File: src/rtl/modulo_n_checker_sat_counter.sv
// Saturating up-counter; holds at all-ones once full.
// Used for the violation tally of the modulo-N checker.
module sat_counter #(
    parameter int W = 8
) (
    input  logic         clk,
    input  logic         rst,
    input  logic         inc,
    output logic [W-1:0] cnt
);

    logic [W-1:0] cnt_q;
    logic [W-1:0] cnt_d;

    always_comb begin
        cnt_d = cnt_q;
        if (inc && (cnt_q != '1)) begin
            cnt_d = cnt_q + 1'b1;
        end
    end

    always_ff @(posedge clk or negedge rst) begin
        if (!rst) begin
            cnt_q <= '0;
        end else begin
            cnt_q <= cnt_d;
        end
    end

    assign cnt = cnt_q;

endmodule

File: config.mk
export PLATFORM = ihp-sg13g2
export DESIGN_NAME = sat_counter
export DESIGN_NICKNAME = d
export VERILOG_FILES = /design/src/rtl/modulo_n_checker_sat_counter.sv
export SDC_FILE = /design/constraint.sdc
export NUM_CORES = 1
export LEC_CHECK = 0
export BUFFER_PORTS_ARGS = -buffer_cell sg13g2_buf_2
export CAP_MARGIN = 10
export CORE_AREA = 22 22 85 88
export DETAILED_ROUTE_END_ITERATION = 10
export DIE_AREA = 0 0 107 110
export HOLD_SLACK_MARGIN = 0.03
export PLACE_DENSITY = 0.35
export RECOVER_POWER = 100
export SYNTH_ARGS = -nofsm -noshare
export SYNTH_HDL_FRONTEND = slang
export SYNTH_SLANG_ARGS = --single-unit
export TNS_END_PERCENT = 30
File: constraint.sdc
create_clock -name clk -period 0.87 [get_ports clk]
set_input_delay 0.174 -clock clk [delete_from_list [all_inputs] [get_ports clk]]
set_output_delay 0.174 -clock clk [all_outputs]
set_load 0.03 [all_outputs]
==> results.py, run 1 <==
metrics = {
    "layout": {
        "n_antenna_cell": 0,
        "nFillCells": 301,
        "nets": 60,
        "drive_gt1_share_pct": 19.64,
        "largest_reg_flops": 8,
        "syn_to_final_growth_pct": 27.64,
        "final_util_pct": 21.15,
        "finalNonFillerCells": 56,
    },
    "clock_tree": {
        "clock-root-buffer": "buf_2",
        "numCtsBuffers": 3,
        "cts_hold_buffers": 0,
        "cts.path.max_buffers": 2,
        "cts.sinks": 8,
        "clk_latency_ns": 0.15,
        "h-tree-depth": 1,
        "tritoncts": "done",
        "clk_pin_slew_ns": 0.05,
    },
    "grt": {
        "metal4_usage_pct": 0,
        "metal2_usage_pct": 3.676,
        "top_usage_layer": "Metal2",
        "grt_pass1_wl_um": 1936,
        "globalRoutemetal3Util_pct": 3.185,
        "antenna_found_initial": 0,
        "grt_max_degree": 9,
        "grt_usage_pct": 1.707,
        "grt_pass1_vias": 305,
        "grt_overflow_total": 0,
    },
    "drt": {
        "wl_metal4_um": 0,
        "vias": 295,
        "drc": 0,
        "totalWireLength_um": 1283,
        "wl_per_cell_um": 22.91,
        "wl_metal2_um": 658,
        "via_per_inst": 5.268,
        "dr.first_iter.drc_count": 23,
        "metal3_length_um": 625,
        "ant_nets": 0,
        "drtPass1Iterations": 2,
    },
    "die": {
        "fp.dieH_um": 110,
        "rows": 17,
        "core_area_sq_um": 4041,
        "num_tap_cells": 0,
        "start_util_pct": 16.57,
        "io_pins": 11,
        "die_w_um": 107,
        "dieArea_sq_um": 11770,
    },
    "pwr": {
        "vdd_drop_max_uv": 4360,
        "p_per_area_nw_per_um2": 1751,
        "leakage_nw": 199.3,
    },
    "logic_synthesis": {
        "synthCells": 33,
        "synth_warnings": 1,
        "yosysUniqueCellTypes": 13,
        "synth_area_sq_um": 669.5,
        "syn_nets": 36,
        "yosysSeqAreaShare_pct": 58.54,
        "syn_area_per_cell_sq_um": 20.29,
        "synth-seq-cells": 8,
    },
    "timing": {
        "fanout_violations": 0,
        "skew_ns": 0.003532,
        "hold_viol": 0,
        "final_max_slew_viol_count": 0,
        "fin_crit_sh_pct": 96.21,
        "fmax_mhz": 1195,
        "relSlewSlack_pct": 90.82,
        "layout_min_cycle_time_ns": 0.8371,
        "rsz0062_at_grt": "yes",
        "max_slew.worst_pin.slew_ns": 0.2302,
        "setup-violations-final": 0,
    },
    "flow_run": {
        "drv_cap": 0,
    },
    "worst_setup_path": {
        "crit_start": "cnt[1]",
        "path_max_fanout": 4,
        "endpoint_kind": "flop",
        "reg2reg_slack_ns": 0.03,
        "r2r_start": "cnt[1]",
        "setup.worst_path.start_class": "flop",
        "cp.arrival_ns": 0.87,
        "cp.required_ns": 0.90,
        "critPathKind": "reg2reg",
    },
    "placed_design": {
        "gp_congestion": 0.4531,
        "dpl.cell_count": 52,
        "hpwlAfterDp_um": 1056,
        "io_buffers": 10,
    },
    "worst_hold_path": {
        "worstHoldStart": "inc",
        "hold_path_class": "in2reg",
    },
    "outcome": {
        "status": "completed",
    },
}
[report_power, final]
part           switching, mW  internal (mW)  total (mW)
sequential            0.0851          0.731       0.817
clock                 0.0797         0.0810       0.161
combinational          0.321          0.198       0.519
total                  0.486           1.01        1.50
[per-stage QoR]
step	hold WS, ns	power (mW)	area, sq um	TNS [ns]	setup WS [ns]
after global routing	0.3039	1.589	854.6	-0.006428	-0.006428
after CTS	0.2816	1.545	865.5	0	0.009741
after detailed placement	0.3481	1.381	831.0	-0.06178	-0.03848
after floorplan	0.2710	1.137	675.0	-0.04170	-0.04170
final	0.3040	1.496	854.6	0	0.03294
after global placement	0.3603	1.387	831.0	-0.04207	-0.02367
[synth_stat cells, drive strengths merged]
master / number / area share (%)
and2: 2 / 2.7
a21o: 1 / 1.9
a21oi: 3 / 4.1
o21ai: 2 / 2.7
nand3: 2 / 2.7
and4: 3 / 6.8
nand2: 4 / 4.3
nand2b: 2 / 2.7
nor2: 1 / 1.1
xnor2: 2 / 4.3
mux2: 3 / 8.1
dfrbpq: 8 / 59
[critical path: stages, from the launching register on]
cell	delay, ns
dfrbpq_2	0.20
and4_2	0.20
buf_2	0.09
nand3_1	0.09
mux2_1	0.15
[cells in the final DEF, fill, tap and decap left out, drive strengths merged, types with 2 or more instances in the layout]
master  synthesis  final
nand2b          2      2
a21oi           3      3
o21ai           2      2
nand2           4      4
mux2            3      3
and4            3      3
and2            2      2
xnor2           2      2
dfrbpq          8      8
nand3           2      2
buf             0     23
[metal layers]
metal	up-vias	share of wire, %
Metal5	-	0
Metal4	0	0
Metal2	124	51
Metal1	171	-
Metal3	0	49
[cells by family (layout without fill, tap and decap cells)]
family	count (synthesis)	in the layout	synth area share (%)
simple gates	14	14	20.33
mux	3	3	8.130
flops	8	8	58.54
compound gates	6	6	8.672
xor+xnor	2	2	4.336
buf+inv	0	23	0
[final timing paths]
| kind | cells past startpoint | endpoint |
|---|---|---|
| min in group asynchronous | 1 | cnt[2] |
| worst min-delay path | 4 | cnt[0] |
| worst max register to register | 4 | cnt[5] |
| worst max-delay path | 4 | cnt[5] |
| worst min register to register | 2 | cnt[3] |
| max in group asynchronous | 1 | cnt[1] |
[final cells by class]
cell class                      instances  area [sq um]  share of cell area [%]
Sequential cell                         8         397.4                   46.50
Timing Repair Buffer                   19         145.2                   16.99
Multi-Input combinational cell         25         277.6                   32.48
Clock buffer                            4         34.47                   4.034
[timing repair]
item,CTS,global route
setup buffers,0,0
resized for setup,0,1
endpoints found under the setup margin,0,2
endpoints found under the hold margin,0,0
No activity file was read; power rests on OpenSTA's default activity.
==> run 2: changes to the inputs <==
--- a/config.mk
+++ b/config.mk
@@ -11,6 +11,7 @@
 export DETAILED_ROUTE_END_ITERATION = 10
 export DIE_AREA = 0 0 107 110
 export HOLD_SLACK_MARGIN = 0.03
+export MAX_ROUTING_LAYER = Metal4
 export PLACE_DENSITY = 0.35
 export RECOVER_POWER = 100
 export SYNTH_ARGS = -nofsm -noshare
==> run 2 against run 1 <==
Compared with the run above: sequential power about the same; largest cell class unchanged; core utilization unchanged; fmax hardly changed; combinational power hardly changed; register-to-register slack hardly changed; clock-buffer cell count unchanged; sequential share of layout area unchanged; setup slack gained 0.00075 ns; non-clock buffer count unchanged; critical endpoint unchanged; die area unchanged; via count shrank 0.68%; final area is the same.
==> results.py, run 2 (synthesis results as in run 1) <==
metrics = {
    "layout": {
        "finalNonFillerCells": 56,
        "final_cell_mix": "buf_1 (16), buf_2 (7), dfrbpq_1 (5)",
        "syn_to_final_growth_pct": 27.64,
        "drive_gt1_share_pct": 19.64,
        "largest_reg_flops": 8,
        "n_antenna_cell": 0,
        "nFillCells": 301,
        "final_common_cell": "buf_1",
        "nets": 60,
    },
    "die": {
        "io_pins": 11,
        "dieArea_sq_um": 11770,
        "start_util_pct": 16.57,
        "fp.dieH_um": 110,
        "core_area_sq_um": 4041,
        "rows": 17,
        "num_tap_cells": 0,
        "die_w_um": 107,
    },
    "worst_setup_path": {
        "crit_family": "simple AND/OR/NAND/NOR gates",
        "endpoint_kind": "flop",
        "crit_slowest_cell": "dfrbpq_2",
        "cp.required_ns": 0.90,
        "path_max_fanout": 4,
        "reg2reg_depth": 4,
        "cp.arrival_ns": 0.87,
        "reg2reg_slack_ns": 0.03,
        "r2r_start": "cnt[1]",
        "rr_endpoint": "cnt[5]",
        "setup.worst_path.start_class": "flop",
        "critPathKind": "reg2reg",
        "crit_buf_inv": 1,
        "crit_chain": "and4_2 > buf_2 > nand3_1 > mux2_1",
        "max_stage_delay_ns": 0.20,
    },
    "pwr": {
        "vdd_drop_max_uv": 4360,
        "leakage_nw": 199.3,
        "p_per_area_nw_per_um2": 1754,
    },
    "grt": {
        "antenna_found_initial": 0,
        "grt_overflow_total": 0,
        "grt_max_degree": 9,
        "grt_pass1_vias": 306,
        "grt_pass1_wl_um": 1936,
        "grt_usage_pct": 2.364,
    },
    "timing": {
        "relSlewSlack_pct": 90.82,
        "finalSetupTns_ns": 0,
        "setup-violations-final": 0,
        "layout_min_cycle_time_ns": 0.8363,
        "fmax_mhz": 1196,
        "fanout_violations": 0,
        "hold_viol": 0,
        "rsz0062_at_grt": "yes",
        "setup_ws_ns": 0.03369,
        "max_slew.worst_pin.slew_ns": 0.2302,
        "fin_crit_sh_pct": 96.13,
        "skew_ns": 0.003491,
        "final_max_slew_viol_count": 0,
    },
    "clock_tree": {
        "tritoncts": "done",
        "clk_pin_slew_ns": 0.05,
        "h-tree-depth": 1,
        "cts.path.max_buffers": 2,
        "cts.sinks": 8,
        "clock-root-buffer": "buf_2",
        "numCtsBuffers": 3,
        "clk_latency_ns": 0.15,
        "cts_hold_buffers": 0,
        "cts_setup_buffers": 0,
    },
    "flow_run": {
        "drv_cap": 0,
    },
    "placed_design": {
        "dpl.cell_count": 52,
        "hpwlAfterDp_um": 1056,
        "gp_congestion": 0.5532,
        "place_ws_ns": -0.03848,
        "io_buffers": 10,
    },
    "drt": {
        "vias": 293,
        "wl_per_cell_um": 23.00,
        "ant_nets": 0,
        "drtPass1Iterations": 2,
        "drc": 0,
        "totalWireLength_um": 1288,
        "dr.first_iter.drc_count": 22,
        "via_per_inst": 5.232,
    },
    "worst_hold_path": {
        "hold_path_class": "in2reg",
        "min_to": "cnt[0]",
        "worstHoldStart": "inc",
        "hold_path_depth": 4,
    },
    "outcome": {
        "status": "completed",
    },
}
## run 2: cell counts in the layout (fill, tap and decap cells not counted)
Identical to the previous run, type by type.
## run 2: per-stage QoR
stage               area [sq um]  power (mW)  util (%)  hold WS, ns
detailed placement         831.0       1.381     20.57       0.3481
floorplan                  675.0       1.137         -       0.2710
finish                     854.6       1.499     21.15       0.3040
global placement           831.0       1.387     20.57       0.3603
global route               854.6       1.589     21.15       0.3039
CTS                        865.5       1.545     21.42       0.2816
## run 2: where the power goes
part / switching, mW / internal [mW] / total, mW
logic: 0.324 / 0.198 / 0.522
registers: 0.0847 / 0.731 / 0.816
clock network: 0.0796 / 0.0810 / 0.161
## run 2: worst max path at each step
| stage | from | end | slack [ns] | cells after the start |
|---|---|---|---|---|
| final | cnt[1] | cnt[5] | 0.03 | 4 |
| after global routing | cnt[1] | cnt[5] | -0.006 | 4 |
| after CTS | cnt[1] | cnt[6] | 0.01 | 3 |
| after detailed placement | inc | cnt[6] | -0.04 | 4 |
| after global placement | inc | cnt[6] | -0.02 | 4 |
| after floorplan | cnt[1] | cnt[6] | -0.04 | 3 |
## run 2: cell type report
type	count	area [sq um]	area share, %
Timing Repair Buffer	19	145.2	16.99
Sequential cell	8	397.4	46.50
Clock buffer	4	34.47	4.034
Multi-Input combinational cell	25	277.6	32.48
## run 2: what timing repair did
action | 4_1_cts | 5_1_grt
hold endpoints to repair | 0 | 0
endpoints found under the setup margin | 0 | 2
resized for setup | 0 | 1
## run 2: worst min-delay path, stage by stage
cell and delay, ns:
buf_2 0.06, buf_1 0.07, xnor2_1 0.07, o21ai_1 0.04
## run 2: routing by layer
metal	wire, um	vias to the layer above	global-route usage, %
Metal1	-	171	-
Metal2	666	122	3.676
Metal3	622	0	3.185
Metal4	0	0	0
Metal5	0	-	-
==> run 3: changes to the inputs <==
--- a/config.mk
+++ b/config.mk
@@ -12,7 +12,7 @@
 export DIE_AREA = 0 0 107 110
 export HOLD_SLACK_MARGIN = 0.03
 export MAX_ROUTING_LAYER = Metal4
-export PLACE_DENSITY = 0.35
+export PLACE_DENSITY = 0.34
 export RECOVER_POWER = 100
 export SYNTH_ARGS = -nofsm -noshare
 export SYNTH_HDL_FRONTEND = slang
==> constraint.sdc (replaced) <==
create_clock -name clk -period 0.9 [get_ports clk]
set_input_delay 0.18 -clock clk [delete_from_list [all_inputs] [get_ports clk]]
set_output_delay 0.18 -clock clk [all_outputs]
set_load 0.03 [all_outputs]
==> run 3 against run 2 <==
Compared with the run above: clock-buffer cell count did not move; critical path type unchanged; critical endpoint is now cnt[6]; first-iteration DRC count fell by 64%; setup slack improved by 0.018 ns.
==> results.py, run 3 (synthesis results as in run 1) <==
metrics = {
    "outcome": {
        "status": "completed",
    },
    "timing": {
        "fin_crit_sh_pct": 94.31,
        "fmax_mhz": 1178,
        "hold_viol": 0,
        "fanout_violations": 0,
        "max_slew.worst_pin.slew_ns": 0.2335,
        "skew_ns": 0.007635,
        "final_max_slew_viol_count": 0,
        "setup-violations-final": 0,
        "finalSetupTns_ns": 0,
        "layout_min_cycle_time_ns": 0.8488,
        "relSlewSlack_pct": 90.69,
        "rsz0062_at_grt": "no",
    },
    "worst_setup_path": {
        "crit_start": "cnt[1]",
        "cp-endpoint": "cnt[6]",
        "reg2reg_slack_ns": 0.05,
        "endpoint_kind": "flop",
        "cp.arrival_ns": 0.88,
        "path_max_fanout": 3,
        "critPathKind": "reg2reg",
        "reg2reg_depth": 3,
        "setup.worst_path.start_class": "flop",
        "rr_endpoint": "cnt[6]",
        "cp.required_ns": 0.93,
        "r2r_start": "cnt[1]",
    },
    "grt": {
        "grt_max_degree": 9,
        "grt_pass1_wl_um": 2102,
        "grt_usage_pct": 2.476,
        "top_usage_layer": "Metal3",
        "globalRoutemetal3Util_pct": 3.854,
        "metal4_usage_pct": 0,
        "grt_pass1_vias": 341,
        "antenna_found_initial": 0,
        "metal2_usage_pct": 3.186,
        "grt_overflow_total": 0,
    },
    "die": {
        "core_area_sq_um": 4041,
        "rows": 17,
        "num_tap_cells": 0,
        "fp.dieH_um": 110,
        "die_w_um": 107,
        "start_util_pct": 16.57,
        "io_pins": 11,
        "dieArea_sq_um": 11770,
    },
    "placed_design": {
        "io_buffers": 10,
        "dpl.cell_count": 52,
        "gp_congestion": 0.5862,
        "hpwlAfterDp_um": 1103,
    },
    "clock_tree": {
        "cts.path.max_buffers": 2,
        "tritoncts": "done",
        "clk_pin_slew_ns": 0.04,
        "h-tree-depth": 1,
        "numCtsBuffers": 3,
        "cts_resized": 0,
        "clock-root-buffer": "buf_2",
        "clk_latency_ns": 0.15,
        "cts.sinks": 8,
    },
    "layout": {
        "drive_gt1_share_pct": 17.24,
        "area.sequential_sq_um": 397.4,
        "nets": 62,
        "n_antenna_cell": 0,
        "finalNonFillerCells": 58,
        "final_common_cell": "buf_1",
        "largest_reg_flops": 8,
        "syn_to_final_growth_pct": 29.54,
        "nFillCells": 300,
        "final_cell_mix": "buf_1 (19), buf_2 (6), dfrbpq_1 (5)",
        "multi_input_area_sq_um": 277.6,
    },
    "pwr": {
        "vdd_drop_max_uv": 5959,
        "p_per_area_nw_per_um2": 1675,
        "switchingPower_uw": 470.5,
        "p_int_uw": 982.0,
        "clockPowerShare_pct": 10.5,
        "p_total_mw": 1.453,
        "swShare_pct": 32.39,
        "seqPwrFrac_pct": 54.2,
        "pwr-share-comb_pct": 35.3,
        "leakage_nw": 199.0,
    },
    "worst_hold_path": {
        "worstHoldStart": "inc",
        "hold_path_class": "in2reg",
    },
    "drt": {
        "drc": 0,
        "via_per_inst": 5.086,
        "drtPass1Iterations": 2,
        "vias": 295,
        "dr.first_iter.drc_count": 8,
        "totalWireLength_um": 1339,
        "wl_per_cell_um": 23.09,
        "ant_nets": 0,
    },
    "flow_run": {
        "drv_cap": 0,
    },
}
-- run 3: changes by cell type in the layout (fill, tap and decap cells not counted), sizes merged --
| cell | before | now |
|---|---|---|
| buf | 23 | 25 |
-- run 3: worst min path at each step --
stage | endpoint | slack [ns] | depth (start not counted)
after global placement | cnt[3] | 0.34 | 2
after CTS | cnt[2] | 0.29 | 1
after global routing | cnt[0] | 0.33 | 4
final | cnt[0] | 0.32 | 4
after detailed placement | cnt[3] | 0.34 | 2
after floorplan | cnt[3] | 0.28 | 0
-- run 3: power by group through the flow --
| stage | Combinational (mW) | Clock [mW] | Sequential, mW |
|---|---|---|---|
| after detailed placement | 0.527 | 0 | 0.806 |
| after global routing | 0.565 | 0.177 | 0.806 |
| final | 0.513 | 0.152 | 0.788 |
| after floorplan | 0.144 | 0 | 0.955 |
| after global placement | 0.530 | 0 | 0.806 |
| after CTS | 0.530 | 0.159 | 0.799 |
-- run 3: per-stage QoR --
stage	hold WS (ns)	utilization, %	cell area [sq um]	worst slack (ns)
2_1_floorplan	0.2770	-	675.0	-0.01170
3_3_place_gp	0.3416	20.61	832.8	-0.006798
3_5_place_dp	0.3425	20.61	832.8	-0.01695
4_1_cts	0.2877	21.46	867.3	0.02332
5_1_grt	0.3343	21.46	867.3	0.02178
6_report	0.3165	21.46	867.3	0.05120
-- run 3: metal layers --
layer | part of all wire (%) | routed length [um] | vias to the layer above
Metal1 | - | - | 173
Metal5 | 0 | 0 | -
Metal2 | 46 | 611 | 122
Metal4 | 0 | 0 | 0
Metal3 | 54 | 727 | 0
-- run 3: what timing repair did --
action	CTS	global route
endpoints found under the setup margin	0	2
hold buffers	0	0
setup buffers	0	2
-- run 3: critical path, stage by stage, from the launching register on --
cell and delay (ns):
dfrbpq_2 0.19, and4_2 0.19, and4_1 0.19, mux2_1 0.16
-- run 3: area by class of cell --
type | instances | area share, %
sequential | 8 | 45.82
multi-input combinational | 25 | 32.01
timing repair buffer | 21 | 18.20
clock buffer | 4 | 3.975
